File: src/rtl/ori_vfetch.sv
// Video timing and fetch sequencer: walks pixel phase / byte slot / line on the
// pixel enable, issues video RAM reads, strobes byte loads and generates sync/blank.
module ori_vfetch #(
  parameter int H_TOTAL  = 80,
  parameter int H_ACT    = 48,
  parameter int V_TOTAL  = 312,
  parameter int V_ACT    = 256,
  parameter int HS_START = 60,
  parameter int HS_LEN   = 6,
  parameter int VS_START = 275,
  parameter int VS_LEN   = 4
) (
  input  logic        clk_i,
  input  logic        por_i,
  input  logic        cke_10m_i,
  input  logic [1:0]  scr_sel_i,
  input  logic [2:0]  vmode_i,
  output logic [15:0] vaddr_o,
  output logic        vid_rd_o,
  output logic        cke_pix_o,
  output logic [2:0]  vmode_o,
  output logic        blank_o,
  output logic        hsync_o,
  output logic        vsync_o
);

  localparam logic [6:0] H_LAST = 7'(H_TOTAL - 1);
  localparam logic [6:0] H_ACT_W = 7'(H_ACT);
  localparam logic [6:0] HS_S = 7'(HS_START);
  localparam logic [6:0] HS_E = 7'(HS_START + HS_LEN);
  localparam logic [8:0] V_LAST = 9'(V_TOTAL - 1);
  localparam logic [8:0] V_ACT_W = 9'(V_ACT);
  localparam logic [8:0] VS_S = 9'(VS_START);
  localparam logic [8:0] VS_E = 9'(VS_START + VS_LEN);

  logic [2:0]  phase, phase_n;
  logic [6:0]  hbyte, hbyte_n;
  logic [8:0]  line, line_n;
  logic [1:0]  scr_q, scr_n;
  logic        frame_start;
  logic        fetch_cur, fetch_n;
  logic [15:0] vaddr_n;
  logic        rd_n, blank_n, hs_n, vs_n;

  // Next-position decode; outputs are computed from the post-tick position so
  // they line up with the counters they describe.
  always_comb begin
    phase_n = phase + 3'd1;
    hbyte_n = hbyte;
    line_n  = line;
    if (phase == 3'd7) begin
      hbyte_n = (hbyte == H_LAST) ? 7'd0 : hbyte + 7'd1;
      if (hbyte == H_LAST) begin
        line_n = (line == V_LAST) ? 9'd0 : line + 9'd1;
      end
    end
    frame_start = (phase == 3'd7) && (hbyte == H_LAST) && (line == V_LAST);
    scr_n       = frame_start ? scr_sel_i : scr_q;
    fetch_cur   = (hbyte < H_ACT_W) && (line < V_ACT_W);
    fetch_n     = (hbyte_n < H_ACT_W) && (line_n < V_ACT_W);
    vaddr_n     = {~scr_n, 14'h0} | (16'(hbyte_n) << 8) | {8'h00, line_n[7:0]};
    rd_n        = fetch_n && (phase_n <= 3'd5);
    // Display runs one slot behind the fetch, hence the 1..H_ACT window.
    blank_n     = !((hbyte_n >= 7'd1) && (hbyte_n <= H_ACT_W) && (line_n < V_ACT_W));
    hs_n        = !((hbyte_n >= HS_S) && (hbyte_n < HS_E));
    vs_n        = !((line_n >= VS_S) && (line_n < VS_E));
  end

  // Byte-load handshake: vid_rd_o requests the byte at vaddr_o for phases 0..5 of
  // a fetch slot; cke_pix_o is the single-cycle strobe on the phase-7 tick at
  // which the serializer must take that byte (load wins over its 8th shift).
  assign cke_pix_o = cke_10m_i && !por_i && fetch_cur && (phase == 3'd7);

  always_ff @(posedge clk_i) begin
    if (por_i) begin
      phase    <= 3'd0;
      hbyte    <= 7'd0;
      line     <= 9'd0;
      scr_q    <= 2'd0;
      vmode_o  <= 3'd0;
      vaddr_o  <= 16'hC000;
      vid_rd_o <= 1'b0;
      blank_o  <= 1'b1;
      hsync_o  <= 1'b1;
      vsync_o  <= 1'b1;
    end else if (cke_10m_i) begin
      phase    <= phase_n;
      hbyte    <= hbyte_n;
      line     <= line_n;
      scr_q    <= scr_n;
      if (frame_start) begin
        vmode_o <= vmode_i;
      end
      vaddr_o  <= vaddr_n;
      vid_rd_o <= rd_n;
      blank_o  <= blank_n;
      hsync_o  <= hs_n;
      vsync_o  <= vs_n;
    end
  end

endmodule

File: config.mk
export PLATFORM = ihp-sg13g2
export DESIGN_NAME = ori_vfetch
export DESIGN_NICKNAME = d
export VERILOG_FILES = /design/src/rtl/ori_vfetch.sv
export SDC_FILE = /design/constraint.sdc
export NUM_CORES = 1
export LEC_CHECK = 0
export ABC_AREA = 1
export BUFFER_PORTS_ARGS = -buffer_cell sg13g2_buf_2
export CORE_MARGIN = 35
export CORE_UTILIZATION = 45
export DETAILED_ROUTE_END_ITERATION = 6
export GPL_TIMING_DRIVEN = 1
export PLACE_DENSITY = 0.72
export SYNTH_ARGS = -nofsm -noshare
export SYNTH_HDL_FRONTEND = slang
export SYNTH_SLANG_ARGS = --single-unit
File: constraint.sdc
create_clock -name clk_i -period 1.5 [get_ports clk_i]
set_input_delay 0.075 -clock clk_i [delete_from_list [all_inputs] [get_ports clk_i]]
set_output_delay 0.075 -clock clk_i [all_outputs]
set_load 0.01 [all_outputs]
File: ihp-sg13g2_excerpts/config.mk
# Some lines of ihp-sg13g2/config.mk
# A value set with ?= is a default, which the design's own settings replace.
export DONT_USE_CELLS += \
sg13g2_lgcp_1 \
sg13g2_sighold \
sg13g2_slgcp_1 \
sg13g2_dfrbp_2
export CORE_MARGIN ?= 17.5
export PLACE_DENSITY ?= 0.65
export MIN_ROUTING_LAYER    ?= Metal2
export MAX_ROUTING_LAYER    ?= Metal5
File: ihp-sg13g2_excerpts/tech.lef
# Some lines of ihp-sg13g2/lef/sg13g2_tech.lef
LAYER Metal1
  TYPE ROUTING ;
  DIRECTION HORIZONTAL ;
  PITCH 0.42 ;
  WIDTH 0.16 ;
END Metal1
LAYER Metal2
  TYPE ROUTING ;
  DIRECTION VERTICAL ;
  PITCH 0.48 ;
  WIDTH 0.20 ;
END Metal2
LAYER Metal3
  TYPE ROUTING ;
  DIRECTION HORIZONTAL ;
  PITCH 0.42 ;
  WIDTH 0.20 ;
END Metal3
LAYER Metal4
  TYPE ROUTING ;
  DIRECTION VERTICAL ;
  PITCH 0.48 ;
  WIDTH 0.20 ;
END Metal4
LAYER Metal5
  TYPE ROUTING ;
  DIRECTION HORIZONTAL ;
  PITCH 0.42 ;
  WIDTH 0.20 ;
END Metal5
# Some lines of ihp-sg13g2/lef/sg13g2_stdcell.lef
SITE CoreSite
  CLASS CORE ;
  SIZE 0.48 BY 3.78 ;
END CoreSite
File: ihp-sg13g2_excerpts/setRC.tcl
# Some lines of ihp-sg13g2/setRC.tcl
# kohm/um and pF/um, for estimates until the routed wires are extracted.
set_layer_rc -layer Metal2 -resistance 2.53519E-03 -capacitance 1.69121E-04
set_layer_rc -layer Metal3 -resistance 1.54329E-03 -capacitance 1.82832E-04
set_layer_rc -layer Metal4 -resistance 6.31424E-04 -capacitance 1.66454E-04
set_layer_rc -layer Metal5 -resistance 6.84051E-04 -capacitance 8.57431E-05
set_wire_rc -signal -resistance 2.07259E-03 -capacitance 1.73072E-04
set_wire_rc -clock -resistance 2.48603E-03 -capacitance 1.44812E-04
File: ihp-sg13g2_excerpts/cells.lib
/* Excerpt of the cell library that the flow read, with its values unchanged. Cells: for some kinds
   of gate, the type with the most total area after synthesis of the first run. Some cells of the
   worst setup path after layout of the first run are included. Some of that path's arcs have their
   delay table, in full. The other tables are samples, cut to their first index points. Other cells,
   attributes and tables are omitted. */
/* ihp-sg13g2/lib/sg13g2_stdcell_typ_1p20V_25C.lib */
library (sg13g2_stdcell_typ_1p20V_25C) {
  delay_model : table_lookup;
  capacitive_load_unit (1,pf);
  leakage_power_unit : "1pW";
  time_unit : "1ns";
  voltage_unit : "1V";
  nom_temperature : 25;
  nom_voltage : 1.2;
  operating_conditions (sg13g2_stdcell_typ_1p20V_25C) {
    process : 1;
    temperature : 25;
    voltage : 1.2;
  }
  power_lut_template (POWER_7x7ds1) {
    variable_1 : input_transition_time;
    variable_2 : total_output_net_capacitance;
  }
  lu_table_template (TIMING_DELAY_7x7ds1) {
    variable_1 : input_net_transition;
    variable_2 : total_output_net_capacitance;
  }
  power_lut_template (passive_POWER_7x1ds1) {
    variable_1 : input_transition_time;
  }
  cell (sg13g2_a21oi_1) {
    area : 9.072;
    cell_leakage_power : 114.477;
    pin (Y) {
      direction : "output";
      function : "!((A1*A2)+B1)";
      max_capacitance : 0.3;
    }
    pin (A1) {
      direction : "input";
      capacitance : 0.00301392;
    }
    pin (A2) {
      direction : "input";
      capacitance : 0.00304949;
    }
    pin (B1) {
      direction : "input";
      capacitance : 0.00287829;
    }
  }
  cell (sg13g2_dfrbpq_1) {
    area : 48.9888;
    cell_leakage_power : 510.516;
    pin (Q) {
      direction : "output";
      function : "IQ";
      max_capacitance : 0.3;
      timing () {
        related_pin : "CLK";
        timing_sense : non_unate;
        timing_type : rising_edge;
        cell_rise (TIMING_DELAY_7x7ds1) {
          index_1 ("0.0186, 0.0966, 0.174, 0.3294, 0.6408, 1.263, 2.5074");
          index_2 ("0.001, 0.0234, 0.039, 0.0648, 0.108, 0.18, 0.3");
          values ( \
            "0.156312, 0.221556, 0.264872, 0.336742, 0.456284, 0.655461, 0.98727", \
            "0.193883, 0.259702, 0.303134, 0.374646, 0.494267, 0.693571, 1.02603", \
            "0.219552, 0.28525, 0.328671, 0.400172, 0.519756, 0.718981, 1.05283", \
            "0.258003, 0.323679, 0.367198, 0.438686, 0.558207, 0.75734, 1.0894", \
            "0.313349, 0.378983, 0.422406, 0.494019, 0.613563, 0.812697, 1.14462", \
            "0.389671, 0.455303, 0.498808, 0.570266, 0.689911, 0.889149, 1.22102", \
            "0.492522, 0.55849, 0.601935, 0.673454, 0.793027, 0.992345, 1.32417" \
          );
        }
      }
    }
    pin (CLK) {
      direction : "input";
      capacitance : 0.00276968;
      internal_power () {
        rise_power (passive_POWER_7x1ds1) {
          index_1 ("0.0186, 0.0966");
          values ( \
            "0.0110468, 0.0106605" \
          );
        }
      }
    }
    pin (D) {
      direction : "input";
      capacitance : 0.00141962;
    }
    pin (RESET_B) {
      direction : "input";
      capacitance : 0.00508666;
    }
    ff (IQ,IQN) {
      clear : "RESET_B'";
      clocked_on : "CLK";
      next_state : "D";
    }
  }
  cell (sg13g2_nand2_1) {
    area : 7.2576;
    cell_leakage_power : 81.2456;
    pin (Y) {
      direction : "output";
      function : "!(A*B)";
      max_capacitance : 0.3;
      internal_power () {
        related_pin : "B";
        rise_power (POWER_7x7ds1) {
          index_1 ("0.0186, 0.0966, 0.174");
          index_2 ("0.001, 0.0234");
          values ( \
            "0.00191815, 0.00206323", \
            "0.00176814, 0.00192937", \
            "0.00188254, 0.00186873" \
          );
        }
      }
    }
    pin (A) {
      direction : "input";
      capacitance : 0.00288593;
    }
    pin (B) {
      direction : "input";
      capacitance : 0.00297812;
    }
  }
  cell (sg13g2_nand3_1) {
    area : 9.072;
    pin (Y) {
      direction : "output";
      function : "!(A*B*C)";
      max_capacitance : 0.3;
      timing () {
        related_pin : "B";
        timing_sense : negative_unate;
        timing_type : combinational;
        cell_fall (TIMING_DELAY_7x7ds1) {
          index_1 ("0.0186, 0.0966, 0.174, 0.3294, 0.6408, 1.263, 2.5074");
          index_2 ("0.001, 0.0234, 0.039, 0.0648, 0.108, 0.18, 0.3");
          values ( \
            "0.0533148, 0.188643, 0.281644, 0.435409, 0.692412, 1.12095, 1.83511", \
            "0.0793009, 0.223065, 0.316535, 0.470481, 0.727995, 1.15692, 1.87092", \
            "0.0964369, 0.254611, 0.349713, 0.504202, 0.761771, 1.19054, 1.9057", \
            "0.119542, 0.308527, 0.411013, 0.569884, 0.82877, 1.25777, 1.97299", \
            "0.151558, 0.395689, 0.514605, 0.689952, 0.960926, 1.39386, 2.10871", \
            "0.19783, 0.52577, 0.675432, 0.886294, 1.19177, 1.65365, 2.38264", \
            "0.268195, 0.709684, 0.911292, 1.18024, 1.55747, 2.09096, 2.88425" \
          );
        }
      }
    }
    pin (A) {
      direction : "input";
      capacitance : 0.00287977;
    }
    pin (B) {
      direction : "input";
      capacitance : 0.00300949;
    }
    pin (C) {
      direction : "input";
      capacitance : 0.00297917;
    }
  }
  cell (sg13g2_nor2b_1) {
    area : 9.072;
    pin (Y) {
      direction : "output";
      function : "!(A+!B_N)";
      max_capacitance : 0.3;
      timing () {
        related_pin : "A";
        timing_sense : negative_unate;
        timing_type : combinational;
        cell_rise (TIMING_DELAY_7x7ds1) {
          index_1 ("0.0186, 0.0966, 0.174, 0.3294, 0.6408, 1.263, 2.5074");
          index_2 ("0.001, 0.0234, 0.039, 0.0648, 0.108, 0.18, 0.3");
          values ( \
            "0.035322, 0.168088, 0.258256, 0.406608, 0.655046, 1.06863, 1.75833", \
            "0.0582541, 0.20336, 0.293643, 0.442558, 0.691437, 1.1055, 1.79641", \
            "0.0706163, 0.236802, 0.328509, 0.477004, 0.725775, 1.13966, 1.83025", \
            "0.0874777, 0.29499, 0.396034, 0.549591, 0.798989, 1.21307, 1.90281", \
            "0.110197, 0.382883, 0.507566, 0.682776, 0.945476, 1.363, 2.05223", \
            "0.139934, 0.503086, 0.664438, 0.88547, 1.19399, 1.64713, 2.34657", \
            "0.178388, 0.659803, 0.878622, 1.17002, 1.56731, 2.11396, 2.89765" \
          );
        }
      }
    }
    pin (A) {
      direction : "input";
      capacitance : 0.00292348;
    }
    pin (B_N) {
      direction : "input";
      capacitance : 0.00226593;
    }
  }
  cell (sg13g2_o21ai_1) {
    area : 9.072;
    cell_leakage_power : 126.64;
    pin (Y) {
      direction : "output";
      function : "!((A1+A2)*B1)";
      max_capacitance : 0.3;
    }
    pin (A1) {
      direction : "input";
      capacitance : 0.00337155;
    }
    pin (A2) {
      direction : "input";
      capacitance : 0.0033406;
    }
    pin (B1) {
      direction : "input";
      capacitance : 0.00320963;
    }
  }
}
# Cells and area after synthesis of the first run, for the excerpt's cell types
[synth_cells_by_type] lib_cell="dfrbpq_1" n=30 area_um2=1469.7
[synth_cells_by_type] lib_cell="nand2_1" n=43 area_um2=312.1
[synth_cells_by_type] lib_cell="a21oi_1" n=24 area_um2=217.7
[synth_cells_by_type] lib_cell="o21ai_1" n=22 area_um2=199.6
[synth_cells_by_type] lib_cell="nand3_1" n=16 area_um2=145.2
[synth_cells_by_type] lib_cell="nor2b_1" n=2 area_um2=18.1
[synth_cells_by_type] lib_cell="other types (18)" n=119 area_um2=981.6
[synth_cells_by_type] lib_cell="all cells" n=256 area_um2=3343.9

# Cell delays on the worst setup path of the routed design of the first run
# Loads are pin plus wire capacitance. Wire resistance can move a delay away from a plain table lookup.
[layout_path_start] path_kind="register to register" launch_clk_at_ns=0.2234
[layout_arcs] lib_cell="dfrbpq_1" arc="CLK to Q" edge_in_out="rise to rise" wire_delay_in_ns=0.0000 input_slew_ns=0.0391 output_load_pF=0.0271 arc_delay_ns=0.2416
[layout_arcs] lib_cell="inv_4" arc="A to Y" edge_in_out="rise to fall" wire_delay_in_ns=0.0004 input_slew_ns=0.1157 output_load_pF=0.0213 arc_delay_ns=0.0541
[layout_arcs] lib_cell="nor3_2" arc="C to Y" edge_in_out="fall to rise" wire_delay_in_ns=0.0001 input_slew_ns=0.0370 output_load_pF=0.0185 arc_delay_ns=0.1313
[layout_arcs] lib_cell="nand2_1" arc="A to Y" edge_in_out="rise to fall" wire_delay_in_ns=0.0002 input_slew_ns=0.1474 output_load_pF=0.0068 arc_delay_ns=0.0943
[layout_arcs] lib_cell="nor2_2" arc="B to Y" edge_in_out="fall to rise" wire_delay_in_ns=0.0000 input_slew_ns=0.0697 output_load_pF=0.0127 arc_delay_ns=0.0845
[layout_arcs] lib_cell="nand3_1" arc="A to Y" edge_in_out="rise to fall" wire_delay_in_ns=0.0002 input_slew_ns=0.0746 output_load_pF=0.0084 arc_delay_ns=0.1101
[layout_arcs] lib_cell="nor2_1" arc="B to Y" edge_in_out="fall to rise" wire_delay_in_ns=0.0001 input_slew_ns=0.0970 output_load_pF=0.0067 arc_delay_ns=0.0953
[layout_arcs] lib_cell="nand2_2" arc="A to Y" edge_in_out="rise to fall" wire_delay_in_ns=0.0000 input_slew_ns=0.0832 output_load_pF=0.0146 arc_delay_ns=0.0799
[layout_arcs] lib_cell="nand2_1" arc="A to Y" edge_in_out="fall to rise" wire_delay_in_ns=0.0000 input_slew_ns=0.0630 output_load_pF=0.0108 arc_delay_ns=0.0681
[layout_arcs] lib_cell="nand3_1" arc="B to Y" edge_in_out="rise to fall" wire_delay_in_ns=0.0001 input_slew_ns=0.0594 output_load_pF=0.0034 arc_delay_ns=0.0819
[layout_arcs] lib_cell="nor2b_1" arc="A to Y" edge_in_out="fall to rise" wire_delay_in_ns=0.0000 input_slew_ns=0.0599 output_load_pF=0.0079 arc_delay_ns=0.0902
[layout_arcs] lib_cell="nand2_1" arc="A to Y" edge_in_out="rise to fall" wire_delay_in_ns=0.0001 input_slew_ns=0.0864 output_load_pF=0.0035 arc_delay_ns=0.0622
[layout_arcs] lib_cell="nand2_1" arc="A to Y" edge_in_out="fall to rise" wire_delay_in_ns=0.0000 input_slew_ns=0.0438 output_load_pF=0.0042 arc_delay_ns=0.0397
[layout_arcs] lib_cell="nand2_1" arc="A to Y" edge_in_out="rise to fall" wire_delay_in_ns=0.0000 input_slew_ns=0.0346 output_load_pF=0.0022 arc_delay_ns=0.0399
[layout_path_end] arrival_ns=1.4977 required_ns=1.6019 setup_slack_ns=0.1042

==> results of run 1 <==
logic make-up after synthesis:
group	Yosys count
xor+xnor	4
buf+inv	53
flops	30
simple gates	120
compound gates	48
other cells	1
cell type report:
| class | instances | area share [%] |
|---|---|---|
| timing repair buffer | 52 | 11.08 |
| sequential | 30 | 36.78 |
| inverter | 32 | 4.496 |
| tie | 30 | 5.450 |
| clock inverter | 2 | 0.2725 |
| clock buffer | 9 | 3.270 |
| multi-input combinational | 172 | 38.65 |
state kept, by name, indices dropped and copies added, names as in the netlist:
name / cells
vaddr_o: 16
phase: 3
vmode_o: 3
scr_q: 2
blank_o: 1
hbyte: 1
hsync_o: 1
line: 1
vid_rd_o: 1
vsync_o: 1
power groups by stage:
| stage | Clock, mW | Sequential, mW | Combinational (mW) |
|---|---|---|---|
| 2_1_floorplan | 0 | 1.13 | 0.0909 |
| 3_3_place_gp | 0 | 1.13 | 0.133 |
| 3_5_place_dp | 0 | 1.13 | 0.134 |
| 4_1_cts | 0.427 | 1.12 | 0.135 |
| 5_1_grt | 0.456 | 1.12 | 0.152 |
| 6_report | 0.413 | 1.12 | 0.134 |
worst max path at each step:
stage / from / end / slack (ns)
after floorplan: hbyte[6] / vsync_o / 0.26
after global placement: phase[1] / vsync_o / 0.06
after detailed placement: phase[1] / vsync_o / 0.07
after CTS: phase[1] / vsync_o / 0.05
after global routing: hbyte[6] / vsync_o / 0.003
final: hbyte[6] / vsync_o / 0.10
worst reg2reg max path: cells and delay by family (launching register included):
kind / cells / stage delay (ns)
buffers and inverters: 1 / 0.05
flip-flops: 1 / 0.24
AND/OR/NAND/NOR: 12 / 0.97
per-stage QoR:
| step | hold slack [ns] | std cells | instance area (um^2) |
|---|---|---|---|
| 3_3_place_gp | 0.2364 | 311 | 3798 |
| 3_5_place_dp | 0.2418 | 311 | 3798 |
| 4_1_cts | 0.004566 | 322 | 3939 |
| 6_report | 0.01162 | 327 | 3995 |
| 5_1_grt | 0.005650 | 327 | 3995 |
| 2_1_floorplan | 0.1744 | 285 | 3554 |
layer usage:
metal | routed length (um) | vias up | global-route usage (%)
Metal1 | - | 960 | -
Metal5 | 0 | - | 0
Metal4 | 68 | 0 | 0
Metal2 | 3552 | 747 | 9.063
Metal3 | 2880 | 15 | 5.889
layout by cell type (no fill, tap or decap), drive strengths merged:
master / n
xnor2: 4
nand3b: 2
buf: 61
tiehi: 30
inv: 34
a22oi: 1
nand3: 16
nor4: 1
o21ai: 22
nand4: 5
nor2: 25
nand2b: 4
dfrbpq: 30
nor2b: 2
a21oi: 25
and2: 2
nand2: 48
nor3: 15
repair_timing:
action                     4_1_cts  5_1_grt
setup endpoints to repair        0        6
setup buffers                    0        5
gates resized for setup          0        3
==> run metrics, run 1 <==
post-synthesis simple-gate area fraction=between 30% and 40%; sequential fraction of the synthesis area=between 40% and 50%; DRT Pass-1 Iters=4; Flop pwr share=roughly 67%; worst path bufs/invs=1; Hold-fix buffers, CTS=0; footprint of the multi-input gates=roughly 1500 um^2; worst setup path category=reg2reg; worst path cell trace=inv_4 -> nor3_2 -> nand2_1 -> nor2_2 -> nand3_1 -> nor2_1 -> nand2_2 -> nand2_1 -> nand3_1 -> nor2b_1 -> nand2_1 -> nand2_1 -> nand2_1; reg2reg setup slack=approximately 0.10 ns; Remaining Overflow, GRT=0; share of cells above drive strength 1=about 18%; Seq cells post-synth=30; initial antenna violation count=0; FF-to-FF Start=hbyte[6]; Finish-stage setup viols=0; Least-Margin Pin Slew=roughly 0.23 ns; RSZ-0062 raised after global routing=no; Int Power=between 1 and 1.5 mW; Via Count=1722; slowest CP cell=dfrbpq_1; n_diodes=0; worst hold endpoint=vaddr_o[2]; core area=7145 um^2; Max clock buf depth=2; Worst setup SP type=flop; hold crit path type=in2reg; Taps Inserted=0; Fmax=~0.72 GHz; area leader, netlist=dfrbpq_1; cell row count=22; top post-synthesis cells by area=dfrbpq_1, nand2_1, a21oi_1, o21ai_1, inv_1; Worst Path Arrival=roughly 1.5 ns; final WL=around 6500 um; outcome=finished clean; max cap viols=0; Starting Density=46.80%; combinational share of power=a little over 8%; Root Buffer=buf_4; CTS sink cnt=30; main combinational cell family by area after synthesis=simple AND/OR/NAND/NOR gates; Lkg Pwr=roughly 210 nW; VDD IR max=~3400 uV; DRT iter0 DRCs=66; Post-DP HPWL=5291 um; Synth cell types=24; first-pass GRT wire length=9835 um; I/O Pins=32; Crit Path Max Fanout=4; vias in the first global route=1632; xor and xnor fraction of the mapped netlist area=~1.7%; GRT Total Usage=3.656%; largest net degree at the start of global routing=9; Final Max Slew Viols=0; fill count=about 430; Hold Path Stages=2; delay-heaviest family, CP=simple AND/OR/NAND/NOR gates; fin crit share=roughly 93%; Yosys Warn Count=1; Critical Path Stages=13; Final Wtd Congestion=0.4815; Die Wd=156.2 um; R2R Path End=vsync_o; Util after Layout=between 50% and 60%; Hold Startpoint=por_i; Commonest cells post-synth=nand2_1, inv_1, dfrbpq_1; final hold vios=0; CP required=about 1.6 ns; Die Y=~160 um; switching power=293.7 uW; Slew headroom=around nine tenths; die area=~24000 um^2; routed len/inst=roughly 20 um; setup_tns=0 ns; clk slew on worst S/H paths=around 0.04 ns; max-fanout violation count=0; # nets final=approximately 340; clock power share=between 20 and 25%; CTS H-tree depth=3; crit path capture type=flop; Netlist Area Pre-Place=between 3000 and 4000 um^2; Top cell by count, worst path=nand2_1; Compound-Gate Fraction of Synth Area=about an eighth; post-synth top area share=43.95%; slowest stage delay, CP=between 0.2 and 0.25 ns; final worst setup slack=roughly 0.10 ns; Antenna Nets Post-Route=0; Vias/cell=5.266; Num CTS Buffers=9; insertion delay to the later sink of the worst-skew pair=0.22 ns; Most used DFF post-synth=dfrbpq_1; post-synthesis mux area share=0%; Post-Syn Area per Cell=13.06 um^2; Pwr Density=approximately 420 nW/um^2; CTS tree=built; Reg area=1470 um^2; min Tclk post-route=between 1 and 1.5 ns; pre-CTS WS=0.06521 ns; post-layout power=around 1.7 mW; top-count cell post-synth=nand2_1; Reg2Reg Depth=13; Port Buffers=31; skew final=roughly 0.0043 ns; Layout area overhead=19.48%; Net Sw Frac=17.64%; DRC errors left=0; Post-Syn Instances=approximately 260
No activity file was read; power rests on OpenSTA's default activity.
==> run 2: changes to the inputs <==
Settings changed: ABC_AREA 1 to unset, CORE_MARGIN 35 to unset, PLACE_DENSITY 0.72 to 0.73.
==> run metrics, run 2 <==
CTS resizes=0 (unchanged); reg2reg setup slack=0.12 ns (+0.02 ns); Finish-stage setup viols=0 (unchanged); n_diodes=0 (unchanged); Max clock buf depth=2 (unchanged); Final Max Slew Viols=0 (unchanged); CP required=1.59 ns (about the same); min Tclk post-route=1.378 ns (-0.01747 ns); VDD IR max=3268 uV (-2.9%); Synth cell types=36 (+50%); CTS H-tree depth=3 (unchanged); FF-to-FF Start=vaddr_o[4]; Reg with most FFs=vaddr_o; Root Buffer=buf_4; slowest stage delay, CP=0.36 ns (+0.12 ns); max-fanout violation count=0 (unchanged); Crit Path Max Fanout=8 (+4); Num CTS Buffers=9 (unchanged); clk slew on worst S/H paths=0.03 ns (about the same); Post-Syn Instances=218 (-15%); Final Wtd Congestion=0.4619 (-4.1%); Post-Syn Area per Cell=15.06 um^2 (+15%); Taps Inserted=0 (unchanged); sequential fraction of the synthesis area=44.75% (+0.80 points); top post-synthesis cells by area=dfrbpq_1, buf_1, nand2_1, nor2_1, a21oi_1; Die Y=120.4 um (-23%); die area=14500 um^2 (-41%); worst path cell trace=nand2_1 -> nor4_1 -> nand4_1 -> a221oi_1 -> a22oi_1; worst setup path category=reg2reg; R2R Path End=vsync_o; Pwr Density=401.6 nW/um^2 (-3.7%); Largest regs=vaddr_o: 16 flops, phase: 3 flops, vmode_o: 3 flops; GRT Total Usage=5.984% (+2.3 points); Antenna Nets Post-Route=0 (unchanged); commonest cells after routing, fill and taps aside=buf_2, dfrbpq_1, tiehi; Seq cells post-synth=30 (unchanged); placed cell count=271 (-13%); hold crit path type=in2reg; Fmax=0.7255 GHz (+1.3%); Worst setup SP type=flop; Starting Density=46.48% (-0.32 points); delay-heaviest family, CP=simple AND/OR/NAND/NOR gates; initial antenna violation count=0 (unchanged); Netlist Area Pre-Place=3284 um^2 (-1.8%); final hold vios=0 (unchanged); CTS sink cnt=30 (unchanged); vias in the first global route=1602 (-1.8%); Crit. Startpoint=vaddr_o[4]; final WL=5820 um (-10%); Port Buffers=31 (unchanged); Hold Startpoint=vmode_i[2]; DRC errors left=0 (unchanged); largest net degree at the start of global routing=9 (unchanged); Worst Setup EP=vsync_o; cell row count=22 (unchanged); core area=7065 um^2 (-1.1%); DRT Pass-1 Iters=4 (unchanged); insertion delay to the later sink of the worst-skew pair=0.22 ns (about the same); area leader, netlist=dfrbpq_1; most common cell after layout, fill and taps aside=buf_2; I/O Pins=32 (unchanged); Yosys Warn Count=1 (unchanged); routed len/inst=20.64 um (+3.8%); Lkg Pwr=211.3 nW (+1.1%); fin crit share=91.89% (-1.2 points); Reg2Reg Depth=5 (-8); RSZ-0062 raised after global routing=no; Hold-fix buffers, CTS=0 (unchanged); Worst Path Arrival=1.47 ns (-0.03 ns); final std cells w/o fill=282 (-14%); CTS tree=built; top-count cell post-synth=dfrbpq_1; Remaining Overflow, GRT=0 (unchanged); share of cells above drive strength 1=16.31% (-2.0 points); skew final=0.003932 ns (-0.0003584 ns); outcome=finished clean; # nets final=290 (-13%); Commonest cells post-synth=dfrbpq_1, buf_1, nand2_1, nor2_1; post-synth top area share=44.75% (+0.80 points); Post-DP HPWL=4546 um (-14%); worst path bufs/invs=0 (-1); Layout area overhead=16.96%; Die Wd=120.4 um (-23%); Slew headroom=85.27% (-5.7 points); DRT iter0 DRCs=113 (+71%); slowest CP cell=nor4_1; Least-Margin Pin Slew=0.3694 ns (+0.1419 ns); Via Count=1604 (-6.9%); max reg flops=16 (unchanged); Vias/cell=5.688 (+8.0%); Setup Fix Bufs, Post-CTS=0 (unchanged); Critical Path Stages=5 (-8); Most used DFF post-synth=dfrbpq_1; max cap viols=0 (unchanged); first-pass GRT wire length=9460 um (-3.8%); setup_tns=0 ns (unchanged); crit path capture type=flop
==> run 2: cell count changes after synthesis, sizes merged, moves of 4 or more <==
| cell | previous run | this run |
|---|---|---|
| nand2 | 48 | 19 |
| inv | 32 | 10 |
| nor3 | 15 | 4 |
| a21oi | 25 | 15 |
| xor2 | 0 | 9 |
| o21ai | 22 | 14 |
| nand4 | 5 | 11 |
| or2 | 0 | 6 |
| nor2 | 25 | 20 |
| a21o | 0 | 4 |
| mux2 | 0 | 4 |
| nor4 | 1 | 5 |
==> run 2: report_power, final <==
part           switching (mW)  internal, mW  total, mW
sequential            0.00601          1.08       1.08
clock                   0.185         0.223      0.408
combinational          0.0336        0.0193     0.0530
total                   0.225          1.32       1.54
==> run 2: worst min-delay path by stage <==
| stage | to | slack, ns | cells after the start |
|---|---|---|---|
| finish | vmode_o[2] | 0.04 | 3 |
| global route | vmode_o[0] | 0.03 | 3 |
| CTS | vmode_o[2] | 0.03 | 3 |
| detailed placement | vmode_o[2] | 0.26 | 3 |
| global placement | vmode_o[2] | 0.26 | 3 |
| floorplan | scr_q[0] | 0.19 | 2 |
==> run 2: cells by family after synthesis <==
logic type	count (synthesis)	share of synthesized area, %
DFF	30	44.75
buffers and inverters	33	7.514
xor gates and xnor gates	13	5.746
AOI/OAI and AO/OA	38	11.43
muxes	4	2.210
and+or+nand+nor	99	28.12
other	1	0.2210
==> run 2: per-layer routing <==
layer,wire length [um],vias to the layer above,global-route usage [%]
Metal4,180,0,0.1980
Metal5,0,-,0
Metal2,3217,704,15.94
Metal3,2422,31,8.700
Metal1,-,869,-
==> run 2: area by class of cell <==
class / instances / area, um^2
clock buffers: 9 / 130.6
clock inverters: 2 / 10.89
fillers: 430 / 3224
inverters: 10 / 54.43
multi-input cells: 154 / 1560
flip-flops and latches: 30 / 1470
tie cells: 30 / 217.7
repair buffers: 47 / 397.4
==> run 2: per-stage QoR <==
stage / worst slack [ns] / util, % / hold WS (ns) / instance area, um^2 / power [mW]
2_1_floorplan: 0.2793 / - / 0.1889 / 3495 / 1.125
3_3_place_gp: 0.2451 / 52.36 / 0.2553 / 3700 / 1.144
3_5_place_dp: 0.1582 / 52.36 / 0.2584 / 3700 / 1.145
4_1_cts: 0.1613 / 54.37 / 0.02863 / 3841 / 1.557
5_1_grt: 0.03186 / 54.37 / 0.02513 / 3841 / 1.603
6_report: 0.1216 / 54.37 / 0.03592 / 3841 / 1.543
==> run 2: worst reg2reg max path, stage by stage (launching register included) <==
cell      delay [ns]
dfrbpq_1        0.27
nand2_1         0.18
nor4_1          0.36
nand4_1         0.19
a221oi_1        0.18
a22oi_1         0.08
